===== src/rtl/reset_seq_pkg.sv =====
// Shared types and helpers for the reset sequencer.
// Holds the sequencer state enum and a max3 constant function that sizes the shared counter.
// No ports; imported by reset_sequencer.
package reset_seq_pkg;

  typedef enum logic [2:0] {
    HOLD,
    RELEASE,
    WAIT_ACK,
    GAP,
    DONE
  } seq_state_t;

  function automatic int max3(input int a, input int b, input int c);
    int m;
    m = a;
    if (b > m) m = b;
    if (c > m) m = c;
    return m;
  endfunction

endpackage


===== src/rtl/reset_req_filter.sv =====
// Purpose: synchronise an async restart request and accept it only after FILTER_LEN consecutive high samples.
// Latency: req_filt rises 2 + FILTER_LEN edges after the pin goes high; it falls on the first synced low sample.
// Backpressure: none.
// Ports: clk, reset_n (async active-low), req_async (raw pin) -> req_filt (registered, filtered level).
module reset_req_filter #(
  parameter int FILTER_LEN = 4
) (
  input  logic clk,
  input  logic reset_n,
  input  logic req_async,
  output logic req_filt
);

  localparam int FCW = $clog2(FILTER_LEN + 1);
  localparam logic [FCW-1:0] RUN_LAST = FCW'(FILTER_LEN - 1);

  logic           sync1;
  logic           sync2;
  logic [FCW-1:0] run_cnt;

  // run_cnt saturates at FILTER_LEN-1; the sample that finds it there is the
  // FILTER_LEN-th consecutive high one and raises req_filt.
  always_ff @(posedge clk or negedge reset_n) begin
    if (!reset_n) begin
      sync1    <= 1'b0;
      sync2    <= 1'b0;
      run_cnt  <= '0;
      req_filt <= 1'b0;
    end else begin
      sync1 <= req_async;
      sync2 <= sync1;
      if (!sync2) begin
        run_cnt  <= '0;
        req_filt <= 1'b0;
      end else if (run_cnt == RUN_LAST) begin
        req_filt <= 1'b1;
      end else begin
        run_cnt <= run_cnt + FCW'(1);
      end
    end
  end

endmodule


===== src/rtl/reset_sequencer.sv =====
// Purpose: multi-channel reset generator; holds all resets, then releases channels 0..NUM_CH-1 in order.
// Latency: first release HOLD_CYCLES edges after reset_n / restart drop; STEP_CYCLES gap after each ack/timeout.
// Backpressure: none; optional per-channel ack handshake bounded by ACK_TIMEOUT (0 = ack ignored).
// Ports: clk, reset_n (async active-low), ext_reset_req (async, filtered), ch_ack[NUM_CH] (sync)
//        -> reset_out[NUM_CH] (active high), seq_done, ack_timeout[NUM_CH] (sticky). All outputs registered.
// Build option: define RESET_SEQ_SOFT_REQ_EN to add soft_reset_req, a synchronous single-cycle restart pulse.
module reset_sequencer
  import reset_seq_pkg::*;
#(
  parameter int NUM_CH      = 4,
  parameter int HOLD_CYCLES = 3700000,
  parameter int STEP_CYCLES = 100,
  parameter int ACK_TIMEOUT = 0,
  parameter int FILTER_LEN  = 4
) (
  input  logic              clk,
  input  logic              reset_n,
  input  logic              ext_reset_req,
`ifdef RESET_SEQ_SOFT_REQ_EN
  input  logic              soft_reset_req,
`endif
  input  logic [NUM_CH-1:0] ch_ack,
  output logic [NUM_CH-1:0] reset_out,
  output logic              seq_done,
  output logic [NUM_CH-1:0] ack_timeout
);

  localparam int CW = $clog2(max3(HOLD_CYCLES, STEP_CYCLES, ACK_TIMEOUT) + 1);
  localparam int IW = (NUM_CH > 1) ? $clog2(NUM_CH) : 1;

  // Compare values: the counter starts at 0 on state entry, so the edge that
  // finds it at N-1 is the N-th edge in that state.
  localparam logic [CW-1:0] HOLD_LAST = CW'(HOLD_CYCLES - 1);
  localparam logic [CW-1:0] STEP_LAST = CW'(STEP_CYCLES - 1);
  localparam logic [CW-1:0] TO_LAST   = (ACK_TIMEOUT > 0) ? CW'(ACK_TIMEOUT - 1) : '0;
  localparam logic [IW-1:0] IDX_LAST  = IW'(NUM_CH - 1);

  logic req_filt;
  logic restart;

  reset_req_filter #(
    .FILTER_LEN (FILTER_LEN)
  ) u_req_filter (
    .clk       (clk),
    .reset_n   (reset_n),
    .req_async (ext_reset_req),
    .req_filt  (req_filt)
  );

`ifdef RESET_SEQ_SOFT_REQ_EN
  assign restart = req_filt | soft_reset_req;
`else
  assign restart = req_filt;
`endif

  seq_state_t        state, state_nxt;
  logic [CW-1:0]     cnt, cnt_nxt;
  logic [IW-1:0]     idx, idx_nxt;
  logic [NUM_CH-1:0] rst_nxt;
  logic              done_nxt;
  logic [NUM_CH-1:0] tmo_nxt;
  logic              wait_exit;

  always_ff @(posedge clk or negedge reset_n) begin
    if (!reset_n) begin
      state       <= HOLD;
      cnt         <= '0;
      idx         <= '0;
      reset_out   <= '1;
      seq_done    <= 1'b0;
      ack_timeout <= '0;
    end else begin
      state       <= state_nxt;
      cnt         <= cnt_nxt;
      idx         <= idx_nxt;
      reset_out   <= rst_nxt;
      seq_done    <= done_nxt;
      ack_timeout <= tmo_nxt;
    end
  end

  always_comb begin
    state_nxt = state;
    cnt_nxt   = cnt;
    idx_nxt   = idx;
    rst_nxt   = reset_out;
    done_nxt  = seq_done;
    tmo_nxt   = ack_timeout;
    wait_exit = 1'b0;

    // Restart overrides whatever the sequence would have done this edge, and
    // keeps cnt pinned at 0 for as long as the request is held.
    if (restart) begin
      state_nxt = HOLD;
      cnt_nxt   = '0;
      idx_nxt   = '0;
      rst_nxt   = '1;
      done_nxt  = 1'b0;
      tmo_nxt   = '0;
    end else begin
      case (state)
        HOLD: begin
          if (cnt == HOLD_LAST) begin
            rst_nxt[0] = 1'b0;
            cnt_nxt    = '0;
            idx_nxt    = '0;
            state_nxt  = WAIT_ACK;
          end else begin
            cnt_nxt = cnt + CW'(1);
          end
        end

        WAIT_ACK: begin
          if (ACK_TIMEOUT == 0) begin
            wait_exit = 1'b1;
          end else if (ch_ack[idx]) begin
            wait_exit = 1'b1;
          end else if (cnt == TO_LAST) begin
            wait_exit    = 1'b1;
            tmo_nxt[idx] = 1'b1;
          end else begin
            cnt_nxt = cnt + CW'(1);
          end
          if (wait_exit) begin
            cnt_nxt = '0;
            if (idx == IDX_LAST) begin
              state_nxt = DONE;
              done_nxt  = 1'b1;
            end else begin
              state_nxt = GAP;
            end
          end
        end

        GAP: begin
          if (cnt == STEP_LAST) begin
            idx_nxt          = idx + IW'(1);
            rst_nxt[idx_nxt] = 1'b0;
            cnt_nxt          = '0;
            state_nxt        = WAIT_ACK;
          end else begin
            cnt_nxt = cnt + CW'(1);
          end
        end

        // Channel release happens on the edge that leaves HOLD/GAP, so this
        // state is never occupied; should it ever be, resume the ack wait.
        RELEASE: state_nxt = WAIT_ACK;

        DONE: state_nxt = DONE;

        default: state_nxt = HOLD;
      endcase
    end
  end

endmodule


===== config.mk =====
export PLATFORM = ihp-sg13g2
export DESIGN_NAME = reset_sequencer
export DESIGN_NICKNAME = d
export VERILOG_FILES = /design/src/rtl/reset_seq_pkg.sv /design/src/rtl/reset_req_filter.sv /design/src/rtl/reset_sequencer.sv
export SDC_FILE = /design/constraint.sdc
export NUM_CORES = 1
export LEC_CHECK = 0
export ABC_CLOCK_PERIOD_IN_PS = 1800
export BUFFER_PORTS_ARGS = -buffer_cell sg13g2_buf_2
export CORE_ASPECT_RATIO = 2
export CORE_UTILIZATION = 45
export CTS_CLUSTER_DIAMETER = 50
export CTS_CLUSTER_SIZE = 8
export DETAILED_ROUTE_END_ITERATION = 10
export GPL_TIMING_DRIVEN = 0
export PLACE_DENSITY = 0.66
export SYNTH_ARGS = -nofsm -noshare
export SYNTH_HDL_FRONTEND = slang
export SYNTH_SLANG_ARGS = --single-unit

===== constraint.sdc =====
create_clock -name clk -period 1.8 [get_ports clk]
set_clock_uncertainty 0.2 [all_clocks]
set_input_delay 0.18 -clock clk [delete_from_list [all_inputs] [get_ports clk]]
set_output_delay 0.18 -clock clk [all_outputs]
set_load 0.1 [all_outputs]

==> results of run 1 <==
-- stage by stage --
stage          instances   util  TNS [ns]  setup WS (ns)
5_1_grt              280  0.520         0         0.0132
6_report             280  0.520         0          0.144
3_3_place_gp         251  0.481         0          0.122
3_5_place_dp         265  0.493    -0.833         -0.101
4_1_cts              280  0.519         0         0.0101
2_1_floorplan        244      -         0          0.397
-- state kept, by name (all words and copies together), names as in the netlist --
register and cells:
cnt 22, u_req_filter.sync1 1, u_req_filter.req_filt 1, state 3, reset_out 4, seq_done 1, u_req_filter.run_cnt 3, idx 2
u_req_filter.sync2 1
-- critical path, cell delays in order (launching register included) --
cell and delay [ns]:
dfrbpq_1 0.22, nor4_1 0.21, nand4_1 0.29, nor4_2 0.36, nand2b_1 0.19, nor2_1 0.06
-- metal layers --
| layer | GRT usage | up-vias | part of all wire |
|---|---|---|---|
| Metal4 | 0.00204 | 0 | 0.10 |
| Metal1 | - | 951 | - |
| Metal3 | 0.0752 | 73 | 0.33 |
| Metal5 | 0 | - | 0 |
| Metal2 | 0.205 | 829 | 0.57 |
-- logic make-up (layout without fill, tap and decap cells) --
family | count (synthesis) | in the layout
buffers and inverters | 32 | 68
multiplexers | 1 | 1
XOR/XNOR | 8 | 8
flip-flops | 38 | 38
AO/OA/AOI/OAI | 39 | 39
AND/OR/NAND/NOR | 122 | 122
other | 1 | 4
-- how the worst min path moves through the flow --
| stage | startpoint | end | slack, ns | depth (start not counted) |
|---|---|---|---|---|
| finish | u_req_filter.sync1 | u_req_filter.sync2 | 0.02 | 0 |
| global route | u_req_filter.sync1 | u_req_filter.sync2 | 0.02 | 0 |
| CTS | u_req_filter.sync1 | u_req_filter.sync2 | 0.02 | 0 |
| detailed placement | u_req_filter.sync1 | u_req_filter.sync2 | -0.0009 | 0 |
| global placement | u_req_filter.sync1 | u_req_filter.sync2 | -0.01 | 0 |
| floorplan | u_req_filter.sync1 | u_req_filter.sync2 | -0.02 | 0 |
-- where the power goes --
part | total [mW] | internal, mW | switching, mW
Clock | 0.377 | 0.186 | 0.190
Combinational | 0.159 | 0.0651 | 0.0940
Sequential | 1.27 | 1.22 | 0.0492
Total | 1.81 | 1.48 | 0.333
-- cells in the mapped netlist (all sizes together) --
library cell  instances  share of area
tielo                 1         0.0019
mux2                  1         0.0048
nand4                15          0.043
or4                   2         0.0077
xnor2                 3          0.012
buf                  11          0.023
o21ai                11          0.026
or2                   1         0.0024
and4                  3          0.012
nor3                  6          0.014
nand2b                6          0.014
dfrbpq               38           0.49
nor2                 22          0.043
xor2                  5          0.019
nand3                19          0.046
or3                   2         0.0067
nand3b                9          0.030
a21o                  3          0.010
a22oi                 4          0.012
a21oi                21          0.051
and3                  3          0.010
inv                  21          0.030
nand2                18          0.035
nor4                 10          0.038
and2                  6          0.014
-- layout make-up --
cell class	instances	area, sq um	area share
clock inverters	2	10.9	0.00261
tie cells	4	29.0	0.00696
clock buffers	9	131	0.0313
inverters	21	114	0.0274
flip-flops and latches	38	1860	0.446
plain buffers	11	87.1	0.0209
multi-input cells	170	1710	0.411
repair buffers	25	223	0.0535
-- what timing repair did --
item	in CTS	in global routing
endpoints found under the hold margin	1	0
pin swaps	2	0
hold buffers	1	0
setup buffers	3	0
gates resized for setup	3	3
setup endpoints to repair	12	9
==> results by group, run 1 <==
Floorplanning
  – Die W: 99.7 um
  – Die footprint: 0.0164 sq mm
  – Row count: 33
  – Core Area: 0.00802 sq mm
  – Well tap count: 0
  – Die height: 164 um
  – Ports: 16
  – Starting Density: 0.470

Route
  – # DRC: 0
  – DR WL Metal4: 731 um
  – Via count: 1853
  – Final WL: 7220 um
  – Via density: 6.62
  – Iter 0 DRT Violations: 135
  – Metal3 routed WL: 2370 um
  – WL Metal2: 4120 um
  – Drt wl/cell: 25.8 um
  – DRT antenna net count: 0
  – DR pass1 iterations: 4

Timing
  – Final Hold Viols: 0
  – Slew @ Worst Pin: 0.352 ns
  – RSZ-0062 raised after global routing: false
  – Max Slew Vio Count: 0
  – Slew HR: 0.860
  – Fmax: 604 MHz
  – Fin crit period: 1.66 ns
  – Tcrit/Tclk final: 0.920
  – Setup violators final: 0
  – Fin Hold WS: 0.0154 ns
  – Max-fanout violation count: 0

Synth
  – Compound-Gate Fraction of Synth Area: 0.0986
  – Mux cell area share after synthesis: 0.00481
  – Ys Warns: 1
  – Seq/Total Area, Yosys: 0.494
  – Synth cell types: 28
  – Syn avg cell area: 15.6 sq um
  – Yosys reg bits: 38
  – Area share of and/or/nand/nor cells after synthesis: 0.317
  – Synth Instances: 241
  – Combinational family with the most area after synthesis: simple AND/OR/NAND/NOR gates
  – Synthesized cell area: 0.00377 sq mm
  – Xor/xnor share of the synthesized area: 0.0308

Finish
  – Area growth from synthesis to layout: 10.6%
  – Commonest cells after routing, fill and taps aside: 38 x dfrbpq_1, 23 x inv_1, 20 x nor2_1, 20 x a21oi_1
  – Commonest non-fill, non-tap cell in the layout: dfrbpq_1
  – Ant. Diodes: 0
  – Fillers: 487
  – NumNets Final: 287
  – Final Cell Area: 0.00417 sq mm
  – Share of layout cells above drive strength 1: 0.114

GRT
  – Global Route Usage Sum: 0.0670
  – Total grt overflow: 0
  – Vias in the first global route: 1796
  – Pin count of the biggest net entering global routing: 9
  – Initial antenna violation count: 0
  – First-pass GRT wire length: 11700 um

Setup path
  – Crit. Startpoint: cnt[2]
  – Reg2reg path depth: 5
  – CP Max Fanout: 7
  – Reg2Reg Launch Point: cnt[2]
  – Crit path launch type: register
  – WS Path Type: reg -> reg
  – WP data required: 1.71 ns
  – Worst Path Arrival: 1.56 ns
  – R2r endpoint: cnt[2]
  – Crit. End Element: register
  – Worst reg-to-reg setup slack: 0.14 ns
  – Worst setup path endpoint: cnt[2]

Pwr
  – Leak pwr: 251 nW
  – Worst VDD drop: 1.98 mV
  – Power per cell area: 434 mW/mm^2
  – Overall Power: 1.81 mW

Placement
  – Number of port buffers: 7
  – RePlAce Congestion: 0.466
  – Placed Area: 0.00396 sq mm
  – Hpwl dp: 5570 um

Clocking
  – CTS tree: done
  – Max Buffers Root-to-Sink: 2
  – Total CTS buffers: 9
  – CTS root buf: buf_4
  – H-tree lvl count: 3
  – CTS Sinks: 38
  – Worst-path clk slew: 0.04 ns
  – Worst skew pair latency: 0.22 ns

Outcome
  – Run status: completed

Worst hold path
  – Type of the tightest min-delay check: reg -> reg

Job
  – Max-capacitance violation count: 0
No activity file was read; power rests on OpenSTA's default activity.
==> run 2, diff against run 1 <==
- BUFFER_PORTS_ARGS: -buffer_cell sg13g2_buf_2 -> default
- CAP_MARGIN: default -> 10
- DONT_BUFFER_PORTS: default -> 1
- PLACE_DENSITY: 0.66 -> 0.64
==> run 2 against run 1 <==
  * Total power up 0.27%
  * Final cell count fell by 0.36%
  * First-iteration DRC count increased by 25%
  * Largest cell class unchanged
==> results by group, run 2 (synthesized netlist as in run 1, its figures left out) <==
GRT
  – Pin count of the biggest net entering global routing: 39 (was 9)
  – Initial antenna violation count: 0 (unchanged)
  – Global Route Usage Sum: 0.0653 (was 0.0670)
  – Total grt overflow: 0 (unchanged)
  – First-pass GRT wire length: 11400 um (was 11700 um)
  – Vias in the first global route: 1808 (was 1796)

Timing
  – Max-fanout violation count: 0 (unchanged)
  – Final Hold Viols: 0 (unchanged)
  – Fmax: 603 MHz (was 604 MHz)
  – RSZ-0062 raised after global routing: false (unchanged)
  – Final setup TNS: 0 ns (unchanged)
  – Fin crit period: 1.66 ns (about the same)
  – Tcrit/Tclk final: 0.922 (was 0.920)
  – Slew HR: 0.826 (was 0.860)
  – Setup violators final: 0 (unchanged)
  – Max Slew Vio Count: 0 (unchanged)
  – Slew @ Worst Pin: 0.436 ns (was 0.352 ns)
  – Fin Hold WS: 0.0755 ns (was 0.0154 ns)

Pwr
  – Seq pwr share: 0.703 (was 0.704)
  – Power share of the combinational group: 0.088 (about the same)
  – Clock power share: 0.209 (was 0.208)
  – Leak pwr: 251 nW (about the same)
  – Power per cell area: 434 mW/mm^2 (about the same)
  – Worst VDD drop: 2.90 mV (was 1.98 mV)
  – Internal: 1.48 mW (about the same)
  – NetSw: 0.335 mW (was 0.333 mW)
  – Switching fraction of total power: 0.185 (was 0.184)

Finish
  – Non-Filler Instances: 279 (was 280)
  – Fillers: 483 (was 487)
  – Commonest non-fill, non-tap cell in the layout: dfrbpq_1 (unchanged)
  – Final Cell Area: 0.00418 sq mm (was 0.00417 sq mm)
  – Area growth from synthesis to layout: 10.9% (was 10.6%)
  – Commonest cells after routing, fill and taps aside: 38 x dfrbpq_1, 23 x inv_1, 20 x buf_1, 20 x nor2_1, 20 x a21oi_1 (was 38 x dfrbpq_1, 23 x inv_1, 20 x nor2_1, 20 x a21oi_1)
  – Max reg flops: 22 (unchanged)
  – Top reg by flops: cnt (unchanged)
  – Ant. Diodes: 0 (unchanged)
  – Share of layout cells above drive strength 1: 0.100 (was 0.114)
  – Regs by FF count: cnt: 22 flops, reset_out: 4 flops (unchanged)
  – NumNets Final: 286 (was 287)

Floorplanning
  – Starting Density: 0.470 (unchanged)
  – Die height: 164 um (unchanged)
  – Die footprint: 0.0164 sq mm (unchanged)
  – Ports: 16 (unchanged)
  – Row count: 33 (unchanged)
  – Well tap count: 0 (unchanged)
  – Die W: 99.7 um (unchanged)
  – Core Area: 0.00802 sq mm (unchanged)

Job
  – Max-capacitance violation count: 0 (unchanged)

Route
  – Via count: 1862 (was 1853)
  – Iter 0 DRT Violations: 169 (was 135)
  – WL Metal2: 4370 um (was 4120 um)
  – Via density: 6.67 (was 6.62)
  – DR pass1 iterations: 4 (unchanged)
  – # DRC: 0 (unchanged)
  – Metal3 routed WL: 2480 um (was 2370 um)
  – Drt wl/cell: 26.0 um (was 25.8 um)
  – Final WL: 7250 um (was 7220 um)
  – DRT antenna net count: 0 (unchanged)
  – DR WL Metal4: 394 um (was 731 um)

Clocking
  – Max Buffers Root-to-Sink: 2 (unchanged)
  – H-tree lvl count: 3 (unchanged)
  – CTS tree: done (unchanged)
  – Total CTS buffers: 9 (unchanged)
  – Worst-path clk slew: 0.04 ns (about the same)
  – CTS root buf: buf_4 (unchanged)
  – Worst skew pair latency: 0.23 ns (was 0.22 ns)
  – CTS Sinks: 38 (unchanged)

Setup path
  – Crit path launch type: register (unchanged)
  – Crit. End Element: register (unchanged)
  – Crit. Startpoint: state[0] (was cnt[2])
  – WS Path Type: reg -> reg (unchanged)
  – Worst Path Arrival: 1.55 ns (was 1.56 ns)
  – WP data required: 1.69 ns (was 1.71 ns)
  – CP Max Fanout: 8 (was 7)
  – Reg2Reg Launch Point: state[0] (was cnt[2])

Placement
  – Placed Area: 0.00385 sq mm (was 0.00396 sq mm)
  – RePlAce Congestion: 0.457 (was 0.466)
  – Placed insts: 252 (was 265)
  – Hpwl dp: 5180 um (was 5570 um)
  – Number of port buffers: 0 (was 7)

Worst hold path
  – Type of the tightest min-delay check: reg -> reg (unchanged)
  – Hold wc startpoint: u_req_filter.sync2 (was u_req_filter.sync1)

Outcome
  – Run status: completed (unchanged)
run 2: cell count changes in the layout (fill, tap and decap cells not counted), sizes merged:
cell / change
buf: -3
dlygate4sd3: +2
run 2: worst paths after layout:
check,to,slack [ns],depth (start not counted)
max in group asynchronous,idx[1],0.43,4
max,cnt[19],0.14,10
min in group asynchronous,reset_out[2],0.39,2
min reg2reg,u_req_filter.run_cnt[2],0.08,2
min,u_req_filter.run_cnt[2],0.08,2
max reg2reg,cnt[19],0.14,10
run 2: per-stage QoR:
| step | power, mW | util | setup WS [ns] |
|---|---|---|---|
| finish | 1.81 | 0.521 | 0.141 |
| global route | 1.88 | 0.521 | 0.0211 |
| CTS | 1.82 | 0.509 | 0.0205 |
| detailed placement | 1.42 | 0.480 | -0.136 |
| global placement | 1.41 | 0.473 | 0.112 |
| floorplan | 1.38 | - | 0.397 |
run 2: worst max-delay path, cell delays in order, from the launching register on:
cell and delay [ns]:
dfrbpq_1 0.18, buf_1 0.08, buf_2 0.13, nand2b_1 0.10, a21oi_2 0.13, buf_2 0.12
buf_2 0.13, buf_1 0.15, buf_4 0.15, nor2_1 0.04, a22oi_1 0.10
run 2: area by class of cell:
class / instances / area, sq um / area share
plain buffers: 11 / 87.1 / 0.0208
clock buffers: 9 / 131 / 0.0313
clock inverters: 2 / 10.9 / 0.00260
inverters: 21 / 114 / 0.0273
multi-input cells: 170 / 1710 / 0.410
flip-flops and latches: 38 / 1860 / 0.445
tie cells: 4 / 29.0 / 0.00694
repair buffers: 24 / 232 / 0.0556
run 2: power groups by stage:
stage          clock [mW]  combinational, mW  sequential, mW
3_5_place_dp            0              0.130            1.29
2_1_floorplan           0              0.109            1.27
3_3_place_gp            0              0.126            1.29
6_report            0.379              0.160            1.28
4_1_cts             0.388              0.152            1.28
5_1_grt             0.422              0.180            1.28
run 2: metal layers:
metal / share of wire / global-route usage
Metal3: 0.34 / 0.0715
Metal4: 0.054 / 0.00467
Metal5: 0 / 0
Metal2: 0.60 / 0.199
run 2: what timing repair did:
item	CTS	global route
gates resized for setup	4	6
setup buffers	2	4
pin swaps	2	1
endpoints found under the hold margin	40	0
endpoints found under the setup margin	12	11
hold buffers	3	0
==> run 3, diff against run 2 <==
- ABC_CLOCK_PERIOD_IN_PS: 1800 -> 1600
- clock period: 1.8 -> 1.6 ns (I/O delays scaled with it)
==> run 3 against run 2 <==
  * Sequential share of layout area down 1.0 points
  * Count of clock-buffer cells in the layout unchanged
  * Worst setup slack worse by 0.058 ns
  * First-iteration DRC count grew 2.4%
  * Critical endpoint is now cnt[20]
  * Core utilization rose by 1.5 points
==> results by group, run 3 (synthesized netlist as in run 1, its figures left out) <==
Outcome
  – Run status: completed (unchanged)

Setup path
  – Worst reg-to-reg setup slack: 0.08 ns (was 0.14 ns)
  – R2r endpoint: cnt[20] (was cnt[19])
  – CP Max Fanout: 5 (was 8)
  – Crit. End Element: register (unchanged)
  – Crit path launch type: register (unchanged)
  – WS Path Type: reg -> reg (unchanged)
  – Reg2reg path depth: 7 (was 10)
  – Worst Path Arrival: 1.42 ns (was 1.55 ns)
  – Crit. Startpoint: cnt[2] (was state[0])
  – Worst setup path endpoint: cnt[20] (was cnt[19])
  – Reg2Reg Launch Point: cnt[2] (was state[0])
  – WP data required: 1.50 ns (was 1.69 ns)

Pwr
  – Power per cell area: 477 mW/mm^2 (was 434 mW/mm^2)
  – Worst VDD drop: 3.44 mV (was 2.90 mV)
  – Leak pwr: 247 nW (was 251 nW)
  – Overall Power: 2.05 mW (was 1.81 mW)

Timing
  – Max Slew Vio Count: 0 (unchanged)
  – Setup ws final: 0.0831 ns (was 0.141 ns)
  – Final setup TNS: 0 ns (unchanged)
  – Final Hold Viols: 0 (unchanged)
  – Slew @ Worst Pin: 0.436 ns (about the same)
  – Fin crit period: 1.52 ns (was 1.66 ns)
  – Setup violators final: 0 (unchanged)
  – RSZ-0062 raised after global routing: true (was false)
  – Tcrit/Tclk final: 0.948 (was 0.922)
  – Slew HR: 0.826 (about the same)
  – Fin Hold WS: 0.0764 ns (was 0.0755 ns)
  – Max-fanout violation count: 0 (unchanged)
  – Fmax: 659 MHz (was 603 MHz)

Floorplanning
  – Die height: 164 um (unchanged)
  – Die W: 99.7 um (unchanged)
  – Row count: 33 (unchanged)
  – Well tap count: 0 (unchanged)
  – Die footprint: 0.0164 sq mm (unchanged)
  – Starting Density: 0.470 (unchanged)
  – Core Area: 0.00802 sq mm (unchanged)
  – Ports: 16 (unchanged)

Route
  – Drt wl/cell: 25.5 um (was 26.0 um)
  – DRT antenna net count: 0 (unchanged)
  – DR pass1 iterations: 4 (unchanged)
  – Via density: 6.58 (was 6.67)
  – Via count: 1874 (was 1862)
  – Final WL: 7260 um (was 7250 um)
  – # DRC: 0 (unchanged)
  – Iter 0 DRT Violations: 173 (was 169)

Clocking
  – H-tree lvl count: 3 (unchanged)
  – CTS root buf: buf_4 (unchanged)
  – Max Buffers Root-to-Sink: 2 (unchanged)
  – Total CTS buffers: 9 (unchanged)
  – Worst-path clk slew: 0.04 ns (about the same)
  – CTS tree: done (unchanged)
  – Worst skew pair latency: 0.23 ns (about the same)
  – CTS Sinks: 38 (unchanged)

GRT
  – Initial antenna violation count: 0 (unchanged)
  – Global Route Usage Sum: 0.0657 (was 0.0653)
  – First-pass GRT wire length: 11400 um (about the same)
  – Pin count of the biggest net entering global routing: 39 (unchanged)
  – Vias in the first global route: 1809 (was 1808)
  – Total grt overflow: 0 (unchanged)

Finish
  – Final Cell Area: 0.00430 sq mm (was 0.00418 sq mm)
  – Ant. Diodes: 0 (unchanged)
  – Area growth from synthesis to layout: 14.0% (was 10.9%)
  – Non-Filler Instances: 285 (was 279)
  – Share of layout cells above drive strength 1: 0.144 (was 0.100)
  – Max reg flops: 22 (unchanged)
  – Final core utilization: 0.536 (was 0.521)
  – Top reg by flops: cnt (unchanged)
  – NumNets Final: 292 (was 286)
  – Commonest non-fill, non-tap cell in the layout: dfrbpq_1 (unchanged)
  – Commonest cells after routing, fill and taps aside: 33 x dfrbpq_1, 23 x inv_1, 20 x nor2_1 (was 38 x dfrbpq_1, 23 x inv_1, 20 x buf_1, 20 x nor2_1, 20 x a21oi_1)
  – Regs by FF count: cnt: 22 flops, reset_out: 4 flops (unchanged)

Placement
  – Number of port buffers: 0 (unchanged)
  – Placed insts: 252 (unchanged)
  – Placed Area: 0.00385 sq mm (unchanged)
  – RePlAce Congestion: 0.457 (unchanged)
  – Hpwl dp: 5180 um (unchanged)
  – Placement Setup Slack: -0.336 ns (was -0.136 ns)

Worst hold path
  – Hold Path Cell Cnt: 2 (unchanged)
  – Type of the tightest min-delay check: reg -> reg (unchanged)

Job
  – Max-capacitance violation count: 0 (unchanged)
-- run 3: changes by cell type in the layout (fill, tap and decap cells not counted), sizes merged --
cell  previous run  this run
buf             41        47
-- run 3: layer usage --
metal,wire [um],vias up,track usage
Metal1,-,965,-
Metal2,4290,835,0.202
Metal3,2460,72,0.0713
Metal4,507,2,0.00467
Metal5,4,-,0
-- run 3: worst min-delay path by stage --
stage	from	to	slack, ns
after global routing	u_req_filter.sync2	u_req_filter.run_cnt[2]	0.1
after floorplan	u_req_filter.sync1	u_req_filter.sync2	-0.02
after global placement	u_req_filter.sync1	u_req_filter.sync2	-0.02
after detailed placement	u_req_filter.sync1	u_req_filter.sync2	-0.02
after CTS	u_req_filter.sync2	u_req_filter.run_cnt[2]	0.08
final	u_req_filter.sync2	u_req_filter.run_cnt[2]	0.08
-- run 3: area by class of cell --
cell class              count  area [sq um]
clock inverters             2          10.9
fillers                   471          3720
multi-input cells         170          1730
inverters                  21           114
flip-flops and latches     38          1870
clock buffers               9           131
tie cells                   4          29.0
repair buffers             30           328
plain buffers              11          88.9
-- run 3: worst max-delay path: stages (launching register included) --
cell and delay [ns]:
dfrbpq_2 0.21, nand4_1 0.14, buf_4 0.12, buf_4 0.09
nor4_1 0.28, a21oi_2 0.20, nand3b_1 0.08, nand3_1 0.08
-- run 3: timing repair --
action                                  in CTS  in global routing
endpoints found under the setup margin      16                 22
endpoints found under the hold margin       40                  0
pin swaps                                    2                  7
setup buffers                                4                  8
hold buffers                                 3                  0
gates resized for setup                     10                 14
-- run 3: power breakdown --
group	internal [mW]	switching, mW
clock network	0.210	0.215
registers	1.39	0.0575
logic	0.0780	0.104
total	1.68	0.376
